`config.mk`:
```
export PLATFORM = ihp-sg13g2
export DESIGN_NAME = ro_scan_controller
export DESIGN_NICKNAME = d
export VERILOG_FILES = /design/src/rtl/ro_puf_pkg.sv /design/src/rtl/ro_edge_counter.sv /design/src/rtl/ro_scan_controller.sv
export SDC_FILE = /design/constraint.sdc
export NUM_CORES = 1
export LEC_CHECK = 0
export BUFFER_PORTS_ARGS = -buffer_cell sg13g2_buf_2
export CAP_MARGIN = 25
export CORE_UTILIZATION = 55
export DETAILED_ROUTE_END_ITERATION = 8
export GPL_ROUTABILITY_DRIVEN = 0
export PLACE_DENSITY = 0.81
export SLEW_MARGIN = 20
export SYNTH_ARGS = -nofsm -noshare
export SYNTH_HDL_FRONTEND = slang
export SYNTH_SLANG_ARGS = --single-unit
```
`constraint.sdc`:
```
create_clock -name clk -period 4.8 [get_ports clk]
set_clock_uncertainty 0.15 [all_clocks]
set_input_delay 0.48 -clock clk [delete_from_list [all_inputs] [get_ports clk]]
set_output_delay 0.48 -clock clk [all_outputs]
set_load 0.1 [all_outputs]
```
`src/rtl/ro_puf_pkg.sv`:
```
// Shared definitions for the ring-oscillator PUF scan logic: bank size,
// select width, scan FSM states and the one-hot enable decode.
package ro_puf_pkg;

  localparam int NUM_RO = 16;
  localparam int SEL_W  = 4;

  typedef enum logic [2:0] {
    IDLE     = 3'd0,
    SETTLE_A = 3'd1,
    MEAS_A   = 3'd2,
    SETTLE_B = 3'd3,
    MEAS_B   = 3'd4,
    DONE     = 3'd5
  } scan_state_t;

  // Turn an RO index into the enable pattern for the bank
  function automatic logic [NUM_RO-1:0] onehot(input logic [SEL_W-1:0] idx);
    logic [NUM_RO-1:0] v;
    v      = '0;
    v[idx] = 1'b1;
    return v;
  endfunction

endpackage

```
`src/rtl/ro_edge_counter.sv`:
```
// Brings the asynchronous RO mux output into the clock domain, detects its
// rising edges and counts them with saturation. The count output already
// includes an edge being accepted in the current cycle, so a reader that
// samples it on the last cycle of a window gets the complete total.
module ro_edge_counter #(
  parameter int CNT_W = 16
) (
  input  logic             clk,
  input  logic             rst,
  input  logic             clear,
  input  logic             enable,
  input  logic             ro_sample,
  output logic [CNT_W-1:0] count
);

  logic             sync1;
  logic             sync2;
  logic             prev;
  logic             rise;
  logic [CNT_W-1:0] count_q;

  // Two-flop synchronizer followed by a history flop for edge detection
  always_ff @(posedge clk) begin
    if (rst) begin
      sync1 <= 1'b0;
      sync2 <= 1'b0;
      prev  <= 1'b0;
    end else begin
      sync1 <= ro_sample;
      sync2 <= sync1;
      prev  <= sync2;
    end
  end

  assign rise = sync2 & ~prev;

  // Next count: one more on an enabled edge, pinned at all-ones once full
  always_comb begin
    count = count_q;
    if (enable && rise && (count_q != {CNT_W{1'b1}})) begin
      count = count_q + CNT_W'(1);
    end
  end

  // Counter register, cleared by reset or by the settle phase
  always_ff @(posedge clk) begin
    if (rst || clear) begin
      count_q <= '0;
    end else begin
      count_q <= count;
    end
  end

endmodule

```
`src/rtl/ro_scan_controller.sv`:
```
// Evaluates one RO-PUF challenge: runs RO A, counts its edges over a fixed
// window, repeats for RO B, then publishes both counts and the response bit.
module ro_scan_controller
  import ro_puf_pkg::*;
#(
  parameter int SETTLE_CYCLES = 16,
  parameter int WIN_CYCLES    = 1024,
  parameter int CNT_W         = 16
) (
  input  logic             clk,
  input  logic             rst,
  input  logic             start,
  input  logic [3:0]       ch_a,
  input  logic [3:0]       ch_b,
  output logic [15:0]      ro_en,
  output logic [3:0]       select,
  input  logic             ro_sample,
  output logic             busy,
  output logic             done,
  output logic             resp,
  output logic [CNT_W-1:0] count_a,
  output logic [CNT_W-1:0] count_b
);

  localparam int TMR_MAX = (SETTLE_CYCLES > WIN_CYCLES) ? SETTLE_CYCLES : WIN_CYCLES;
  localparam int TMR_W   = $clog2(TMR_MAX + 1);
  localparam logic [TMR_W-1:0] SETTLE_LAST = TMR_W'(SETTLE_CYCLES - 1);
  localparam logic [TMR_W-1:0] WIN_LAST    = TMR_W'(WIN_CYCLES - 1);

  scan_state_t      state;
  logic [TMR_W-1:0] timer;
  logic [SEL_W-1:0] lat_a;
  logic [SEL_W-1:0] lat_b;
  logic [CNT_W-1:0] hold_a;
  logic [CNT_W-1:0] cnt;
  logic             cnt_clear;
  logic             cnt_en;

  // The counter is held at zero while an RO settles and counts only in a window
  assign cnt_clear = (state == SETTLE_A) || (state == SETTLE_B);
  assign cnt_en    = (state == MEAS_A) || (state == MEAS_B);

  ro_edge_counter #(
    .CNT_W(CNT_W)
  ) u_edge_counter (
    .clk      (clk),
    .rst      (rst),
    .clear    (cnt_clear),
    .enable   (cnt_en),
    .ro_sample(ro_sample),
    .count    (cnt)
  );

  // Scan sequencer; every output is registered and set on the state transition
  always_ff @(posedge clk) begin
    if (rst) begin
      state   <= IDLE;
      timer   <= '0;
      lat_a   <= '0;
      lat_b   <= '0;
      hold_a  <= '0;
      ro_en   <= '0;
      select  <= '0;
      busy    <= 1'b0;
      done    <= 1'b0;
      resp    <= 1'b0;
      count_a <= '0;
      count_b <= '0;
    end else begin
      case (state)
        IDLE: begin
          if (start) begin
            lat_a  <= ch_a;
            lat_b  <= ch_b;
            ro_en  <= onehot(ch_a);
            select <= ch_a;
            busy   <= 1'b1;
            timer  <= '0;
            state  <= SETTLE_A;
          end
        end
        SETTLE_A: begin
          if (timer == SETTLE_LAST) begin
            timer <= '0;
            state <= MEAS_A;
          end else begin
            timer <= timer + TMR_W'(1);
          end
        end
        MEAS_A: begin
          if (timer == WIN_LAST) begin
            hold_a <= cnt;
            ro_en  <= onehot(lat_b);
            select <= lat_b;
            timer  <= '0;
            state  <= SETTLE_B;
          end else begin
            timer <= timer + TMR_W'(1);
          end
        end
        SETTLE_B: begin
          if (timer == SETTLE_LAST) begin
            timer <= '0;
            state <= MEAS_B;
          end else begin
            timer <= timer + TMR_W'(1);
          end
        end
        MEAS_B: begin
          if (timer == WIN_LAST) begin
            count_a <= hold_a;
            count_b <= cnt;
            resp    <= (hold_a > cnt);
            ro_en   <= '0;
            busy    <= 1'b0;
            done    <= 1'b1;
            timer   <= '0;
            state   <= DONE;
          end else begin
            timer <= timer + TMR_W'(1);
          end
        end
        DONE: begin
          done  <= 1'b0;
          state <= IDLE;
        end
        default: begin
          ro_en <= '0;
          busy  <= 1'b0;
          done  <= 1'b0;
          state <= IDLE;
        end
      endcase
    end
  end

endmodule

```
==> results_dict.tcl, run 1 <==
set metrics [dict create \
    outcome "finished, violations left" \
    violations "fanout limit" \
    worst_pin_slew_ns 0.635 \
    min-delay-start "u_edge_counter.sync1$_SDFF_PP0_" \
    wl_metal3_um 7590 \
    cts_hold_buf 0 \
    chipWidth_um 176 \
    wire_per_inst_um 23.1 \
    nets 912 \
    initial_core_util_pct 57.1 \
    rsz0062_at_grt "false" \
    post-dp-hpwl_um 16400 \
    rr_worst_depth 9 \
    min_path_cells 1 \
    clockBufferDepth 2 \
    drv_cap 0 \
    min-delay-path-class "register to register" \
    netlist_area_mm2 0.0109 \
    route.metal4.wl_um 1360 \
    worst_slack_ns 2.25 \
    yosysMostFrequentCell "nor2_1" \
    rows 36 \
    crit_type "register to register" \
    vdd_drop_max_mv 1.89 \
    synth.largest_area_cell "dfrbpq_1" \
    dieArea_mm2 0.0309 \
    clk_pin_slew_ns 0.03 \
    crit_path_end_kind "register" \
    required_ns 4.82 \
    place_area_mm2 0.0121 \
    core_area_mm2 0.0191 \
    cts.sinks 108 \
    powerDensity_mw_per_mm2 165 \
    postCtsSetupBuffers 0 \
    finalCritPeriodShare_pct 53.2 \
    relSlewSlack_pct 74.7 \
    final_cells 902 \
    wl_metal2_um 11800 \
    insertion_delay_ns 0.31 \
    dr.pass1.iters 5 \
    final_cell_area_mm2 0.0129 \
    postSynthAreaPerCell_um2 15.0 \
    cts.htree.levels 4 \
    place_ws_ns 2.35 \
    worstPathMaxFanout 8 \
    cts_root_buf "buf_8" \
    num_antenna_cells 0 \
    layout-drive-gt1-share_pct 9.42 \
    setup_viol 0 \
    io_pins 67 \
    p_leak_nw 449 \
    vias 5484 \
    gr-total-overflow 0 \
    setup.worst_path.start "timer[1]$_SDFFE_PP0P_" \
    synth_commonest_cells "nor2_1 (115), dfrbpq_1 (108), nand2_1 (81), a21oi_1 (78), buf_1 (48)" \
    final_max_slew_viol_count 0 \
    period_needed_ns 2.55 \
    cts_tree "built" \
    yosysTopAreaCellShare_pct 48.6 \
    track_usage_pct 9.37 \
    cp_data_arrival_time_ns 2.57 \
    hold_violations 0 \
    ant_nets 0 \
    cts-resized-gates 0 \
    cts_made_buffers 17 \
    drtIter0Drc 371 \
    synth_ff_type "dfrbpq_1" \
    ys_seq_area_share_pct 48.6 \
    port_buffers 66 \
    drv_fanout 1 \
    tap_cells 0 \
    antenna_found_initial 0 \
    wirelength_um 20800 \
    via_per_inst 6.08 \
    synth_cell_types 31 \
    yosysWarnings 1 \
    grt_start_max_net_pins 17 \
    max_clock_freq_mhz 392 \
    die_h_um 176 \
    drc 0 \
    holdWs_ns 0.119 \
    reg2reg_from "timer[1]$_SDFFE_PP0P_" \
    tns_ns 0 \
    synth_cells 726 \
    grt_pass1_vias 5389 \
    area_growth_pct 18.1 \
    dp_cells 881 \
    cp-start-kind "register" \
    synth_seq_cells 108 \
    grt_pass1_wl_um 34100 \
    ys_top_cells_by_area "dfrbpq_1 (49%), nor2_1 (7.7%), a21oi_1 (6.5%), nand2_1 (5.4%), buf_1 (3.2%)" \
]
[cell families after synthesis]
| family | count (synthesis) | share of synthesized area [%] |
|---|---|---|
| buf+inv | 79 | 5.31 |
| xor+xnor | 22 | 2.93 |
| mux | 6 | 0.999 |
| flops | 108 | 48.6 |
| other cells | 1 | 0.0666 |
| simple gates | 375 | 29.8 |
| compound gates | 135 | 12.4 |
[cells in the final DEF (no fill, tap or decap), types with 23 or more instances in the layout]
master      n
nor2_1    115
dfrbpq_1  108
tiehi     108
nand2_1    81
a21oi_1    78
buf_2      66
buf_1      40
nor3_1     37
and2_1     27
inv_1      25
o21ai_1    23
[sequential cells by signal, indices dropped and copies added (netlist names), 3 cells and up]
| signal | count |
|---|---|
| count_a | 16 |
| lat_b | 4 |
| u_edge_counter.count_q | 16 |
| state | 3 |
| hold_a | 16 |
| timer | 11 |
| select | 4 |
| ro_en | 16 |
| count_b | 16 |
[power breakdown]
group	switching, mW	internal [mW]
Combinational	0.0982	0.0299
Clock	0.252	0.502
Sequential	0.00763	1.24
[metrics by stage]
stage               total power [mW]  utilization [%]
floorplan                       1.35                -
global placement                1.38             63.4
detailed placement              1.38             63.4
CTS                             2.14             67.5
global route                    2.19             67.5
finish                          2.13             67.5
[metal layers]
metal | vias up | GRT usage (%) | share of wire, %
Metal1 | 2807 | - | -
Metal2 | 2438 | 26.6 | 57
Metal3 | 237 | 12.0 | 37
Metal4 | 2 | 0.718 | 6.5
Metal5 | - | 0 | 0.014
[critical path: stages, from the launching register on]
cell and delay [ns]:
dfrbpq_1 0.21, and4_1 0.22, nand4_1 0.39, nor2_1 0.38
nand3_1 0.35, buf_1 0.22, buf_1 0.17, buf_1 0.17
nand2_1 0.08, a21oi_1 0.07
[area by class of cell]
cell class	instances	area [µm²]
multi-input combinational	538	5020
timing repair buffer	106	889
inverter	21	114
sequential	108	5290
clock buffer	17	749
clock inverter	4	21.8
tie	108	784
fill	966	6210
[worst paths after layout]
| kind | to | slack (ns) |
|---|---|---|
| max | count_a[11]$_SDFFE_PP0P_ | 2.25 |
| min | u_edge_counter.sync2$_SDFF_PP0_ | 0.12 |
| max reg2reg | count_a[11]$_SDFFE_PP0P_ | 2.25 |
| min reg2reg | u_edge_counter.sync2$_SDFF_PP0_ | 0.12 |
Note: power is estimated with default switching activity, not from simulation.
==> run 2, diff against run 1 <==
--- a/config.mk
+++ b/config.mk
@@ -7,10 +7,10 @@
 export LEC_CHECK = 0
 export BUFFER_PORTS_ARGS = -buffer_cell sg13g2_buf_2
 export CAP_MARGIN = 25
-export CORE_UTILIZATION = 55
+export CORE_UTILIZATION = 53
 export DETAILED_ROUTE_END_ITERATION = 8
 export GPL_ROUTABILITY_DRIVEN = 0
-export PLACE_DENSITY = 0.81
+export PLACE_DENSITY = 0.82
 export SLEW_MARGIN = 20
 export SYNTH_ARGS = -nofsm -noshare
 export SYNTH_HDL_FRONTEND = slang
==> constraint.sdc (replaced) <==
create_clock -name clk -period 2.3 [get_ports clk]
set_clock_uncertainty 0.15 [all_clocks]
set_input_delay 0.23 -clock clk [delete_from_list [all_inputs] [get_ports clk]]
set_output_delay 0.23 -clock clk [all_outputs]
set_load 0.1 [all_outputs]
==> run 2 against run 1 <==
The flow still finishes with violations (fanout limit). Routed wire length decreased by 3.7%. Sequential cell count did not move. Worst setup slack got worse by 2.1 ns. Combinational power grew 110%. Power increased by 110%. First-iteration DRC count fell by 34%. Count of clock-buffer cells in the layout unchanged. Clock power up 110%. Register-to-register slack got worse by 2.1 ns. Final area grew 1.5%. Via count is 3.4% lower. Worst hold slack worse by 0.048 ns.
==> results_dict.tcl, run 2 (same netlist as run 1, synthesis figures left out) <==
set metrics [dict create \
    outcome "finished, violations left" \
    violations "fanout limit" \
    cts-resized-gates 0 \
    power.internal_mw 3.70 \
    cp_data_arrival_time_ns 2.15 \
    area_growth_pct 19.9 \
    cts_made_buffers 17 \
    antenna_found_initial 0 \
    hold_violations 0 \
    final_cells 921 \
    cts_hold_buf 6 \
    cp-start-kind "register" \
    dr.pass1.iters 4 \
    post-dp-hpwl_um 15600 \
    wirelength_um 20000 \
    cts_root_buf "buf_8" \
    core_area_mm2 0.0200 \
    setup_viol 0 \
    drc 0 \
    place_ws_ns 0.193 \
    num-fill-cells 1041 \
    clockBufferDepth 2 \
    postCtsSetupBuffers 0 \
    worst_slack_ns 0.164 \
    final_common_cell "nor2_1" \
    relSlewSlack_pct 83.3 \
    drv_cap 0 \
    crit_type "register to register" \
    port_buffers 66 \
    comb_power_share_pct 6.1 \
    cts.htree.levels 4 \
    cts.sinks 108 \
    ant_nets 0 \
    final_cell_mix "nor2_1 (115), dfrbpq_1 (108), tiehi (108), nand2_1 (81), a21oi_1 (78)" \
    finalCritPeriodShare_pct 92.9 \
    required_ns 2.31 \
    final_max_slew_viol_count 0 \
    vdd_drop_max_mv 4.24 \
    crit_path_end_kind "register" \
    min-delay-path-class "input pin to register" \
    drv_fanout 1 \
    dp_cells 894 \
    die_h_um 178 \
    cts_tree "built" \
    worstPathMaxFanout 8 \
    dieArea_mm2 0.0318 \
    track_usage_pct 8.70 \
    p_seq_share_pct 58.5 \
    via_per_inst 5.75 \
    p_sw_share_pct 16.7 \
    io_pins 67 \
    gr-total-overflow 0 \
    worst_pin_slew_ns 0.418 \
    num_antenna_cells 0 \
    drtIter0Drc 245 \
    fin_util_pct 65.3 \
    tns_ns 0 \
    rsz0062_at_grt "false" \
    chipWidth_um 178 \
    tap_cells 0 \
    nets 931 \
    layout-drive-gt1-share_pct 9.34 \
    grt_pass1_vias 5316 \
    max_clock_freq_mhz 468 \
    insertion_delay_ns 0.30 \
    initial_core_util_pct 54.5 \
    period_needed_ns 2.14 \
    rows 37 \
    powerDensity_mw_per_mm2 340 \
    p_leak_nw 496 \
    switching_power_uw 743 \
    grt_pass1_wl_um 32200 \
    wire_per_inst_um 21.7 \
    clkPwrFrac_pct 35.3 \
    grt_start_max_net_pins 17 \
    clk_pin_slew_ns 0.03 \
    vias 5298 \
]
## run 2: cell types whose count changed in the layout (fill, tap and decap cells not counted)
cell / before / now
buf_1: 40 / 52
buf_2: 66 / 67
dlygate4sd3_1: 0 / 6
## run 2: area by class of cell
| cell class | instances | area (µm²) | area share, % |
|---|---|---|---|
| tie cells | 108 | 784 | 6.00 |
| clock buffers | 17 | 749 | 5.74 |
| flip-flops and latches | 108 | 5290 | 40.5 |
| repair buffers | 125 | 1080 | 8.29 |
| multi-input cells | 538 | 5020 | 38.4 |
| inverters | 21 | 114 | 0.875 |
| clock inverters | 4 | 21.8 | 0.167 |
## run 2: worst max-delay path: stages, from the launching register on
cell      delay [ns]
dfrbpq_1        0.26
xnor2_1         0.18
nor4_2          0.26
buf_1           0.19
nand3_1         0.18
a21o_1          0.15
a221oi_1        0.22
and4_1          0.20
o21ai_1         0.07
a221oi_1        0.14
## run 2: per-stage QoR
step | hold slack, ns | instance area, µm² | total power [mW]
after global placement | 0.0982 | 12200 | 2.88
after global routing | 0.0759 | 13100 | 4.57
final | 0.0713 | 13100 | 4.44
after floorplan | 0.0964 | 11700 | 2.83
after CTS | 0.0541 | 13100 | 4.47
after detailed placement | 0.102 | 12200 | 2.89
## run 2: path summary, 6_finish.rpt
kind	startpoint	end	slack, ns	cells after the start
max reg2reg	state[2]$_SDFFE_PP0P_	resp$_SDFFE_PP0P_	0.16	9
max	state[2]$_SDFFE_PP0P_	resp$_SDFFE_PP0P_	0.16	9
min	start	busy$_SDFFE_PP0P_	0.07	4
min reg2reg	u_edge_counter.sync1$_SDFF_PP0_	u_edge_counter.sync2$_SDFF_PP0_	0.11	1
## run 2: routing by layer
metal   GRT usage, %  vias up  routed length [µm]
Metal4             0        2                 566
Metal2          20.6     2353               10100
Metal5             0        -                  19
Metal3          14.7      105                9330
Metal1             -     2838                   -
## run 2: power groups by stage
stage | sequential (mW) | combinational (mW) | clock (mW)
after floorplan | 2.71 | 0.113 | 0
after global placement | 2.62 | 0.261 | 0
after detailed placement | 2.63 | 0.263 | 0
after CTS | 2.60 | 0.270 | 1.60
after global routing | 2.60 | 0.296 | 1.67
final | 2.60 | 0.273 | 1.57
==> run 3, diff against run 2 <==
--- a/config.mk
+++ b/config.mk
@@ -7,10 +7,10 @@
 export LEC_CHECK = 0
 export BUFFER_PORTS_ARGS = -buffer_cell sg13g2_buf_2
 export CAP_MARGIN = 25
-export CORE_UTILIZATION = 53
+export CORE_UTILIZATION = 45
 export DETAILED_ROUTE_END_ITERATION = 8
 export GPL_ROUTABILITY_DRIVEN = 0
-export PLACE_DENSITY = 0.82
+export PLACE_DENSITY = 0.72
 export SLEW_MARGIN = 20
 export SYNTH_ARGS = -nofsm -noshare
 export SYNTH_HDL_FRONTEND = slang
==> run 3 against run 2 <==
Die area rose by 14%. Via count fell by 1.3%. Critical path depth fell by 1. Sequential power barely moved. Count of clock-buffer cells in the layout did not move. First-iteration DRC count fell by 17%. Non-clock buffer count rose by 5. The run still ends with fanout limit unresolved. Largest power group unchanged. Clock power barely moved. Sequential cell count did not move. Core utilization fell by 9.3 points. Combinational power barely moved. Cell count rose by 0.54%.
==> results_dict.tcl, run 3 (same netlist as run 1, synthesis figures left out) <==
set metrics [dict create \
    rsz0062_at_grt "false" \
    path_buf_inv 0 \
    layout-drive-gt1-share_pct 9.50 \
    final_common_cell "nor2_1" \
    gr-total-overflow 0 \
    cp_data_arrival_time_ns 2.13 \
    worst_pin_slew_ns 0.387 \
    vdd_drop_max_mv 20.2 \
    track_usage_pct 7.57 \
    initial_core_util_pct 46.5 \
    wirelength_um 20200 \
    nets 936 \
    powerDensity_mw_per_mm2 339 \
    max_clock_freq_mhz 472 \
    rr_worst_depth 8 \
    drv_fanout 1 \
    final_cells 926 \
    finalCritPeriodShare_pct 92.0 \
    wl_metal2_um 9840 \
    required_ns 2.31 \
    crit_family "simple AND/OR/NAND/NOR gates" \
    setup_viol 0 \
    hold_violations 0 \
    power_mw 4.45 \
    cts_made_buffers 17 \
    clockBufferDepth 2 \
    period_needed_ns 2.12 \
    outcome "finished, violations left" \
    grt_pass1_vias 5358 \
    p_leak_nw 699 \
    port_buffers 66 \
    insertion_delay_ns 0.30 \
    cts.sinks 108 \
    io_pins 67 \
    cp-start-kind "register" \
    antenna_found_initial 0 \
    grt_pass1_wl_um 32300 \
    clk_pin_slew_ns 0.03 \
    rows 40 \
    crit_type "register to register" \
    crit_path_end_kind "register" \
    drc 0 \
    crit_chain "and4_1 -> nand2_1 -> nor4_1 -> xnor2_1 -> a221oi_1 -> and4_1 -> o21ai_1 -> a221oi_1" \
    chipWidth_um 191 \
    register_area_mm2 0.00529 \
    route.metal4.wl_um 433 \
    min-delay-path-class "input pin to register" \
    post-dp-hpwl_um 15900 \
    core_area_mm2 0.0234 \
    area_growth_pct 20.4 \
    num-fill-cells 1332 \
    ant_nets 0 \
    crit_cells 8 \
    drv_cap 0 \
    crit_slowest_cell "nor4_1" \
    wire_per_inst_um 21.8 \
    num_antenna_cells 0 \
    die_h_um 191 \
    fin_util_pct 56.0 \
    cts.htree.levels 4 \
    dieArea_mm2 0.0363 \
    grt_start_max_net_pins 17 \
    via_per_inst 5.65 \
    violations "fanout limit" \
    cts_tree "built" \
    final_cell_mix "nor2_1 (115), dfrbpq_1 (108), tiehi (108), nand2_1 (81), a21oi_1 (78)" \
    slowest_delay_ns 0.34 \
    dp_cells 897 \
    tap_cells 0 \
    dr.pass1.iters 4 \
    final_max_slew_viol_count 0 \
    cts_root_buf "buf_8" \
    reg2reg_slack_ns 0.18 \
    tns_ns 0 \
    multi_input_area_mm2 0.00503 \
    worstPathMaxFanout 8 \
    wl_metal3_um 9960 \
    vias 5230 \
    min_path_cells 4 \
    drtIter0Drc 203 \
    relSlewSlack_pct 84.6 \
]
## run 3: changes by cell type in the layout (fill, tap and decap cells not counted)
cell / previous run / this run
buf_1: 52 / 56
buf_4: 0 / 1
nor4_2: 2 / 3
nor4_1: 11 / 10
## run 3: worst register-to-register path, stage by stage (launching register included)
cell,delay [ns]
dfrbpq_1,0.27
and4_1,0.26
nand2_1,0.16
nor4_1,0.34
xnor2_1,0.14
a221oi_1,0.25
and4_1,0.23
o21ai_1,0.05
a221oi_1,0.13
## run 3: cell type report
cell class | instances | area share [%]
tie cells | 108 | 5.98
clock inverters | 4 | 0.166
inverters | 21 | 0.871
multi-input cells | 538 | 38.3
clock buffers | 17 | 5.71
repair buffers | 130 | 8.59
flip-flops and latches | 108 | 40.3
## run 3: worst paths after layout
kind                                          end                                  from
hold / removal                  busy$_SDFFE_PP0P_                                 start
setup / recovery                resp$_SDFFE_PP0P_  u_edge_counter.count_q[0]$_SDFF_PP0_
hold reg to reg   u_edge_counter.sync2$_SDFF_PP0_       u_edge_counter.sync1$_SDFF_PP0_
setup reg to reg                resp$_SDFFE_PP0P_  u_edge_counter.count_q[0]$_SDFF_PP0_
## run 3: power by group
| group | internal (mW) | switching, mW |
|---|---|---|
| Combinational | 0.0684 | 0.203 |
| Sequential | 2.59 | 0.0152 |
| Clock | 1.05 | 0.533 |
## run 3: repair_timing
item,in CTS,in global routing
hold buffers,6,0
resized for setup,0,1
endpoints found under the hold margin,6,0
setup endpoints to repair,0,1
setup buffers,0,2
## run 3: layer usage
metal / share of wire, % / global-route usage, %
Metal2: 49 / 17.1
Metal4: 2.1 / 0
Metal5: 0 / 0
Metal3: 49 / 13.5
## run 3: through the flow
step	setup WS, ns	hold WS (ns)	cell area [µm²]
CTS	0.151	0.0275	13100
floorplan	0.358	0.0964	11700
global route	0.0471	0.0493	13100
detailed placement	0.165	0.0978	12200
global placement	0.260	0.0981	12200
finish	0.183	0.0663	13100
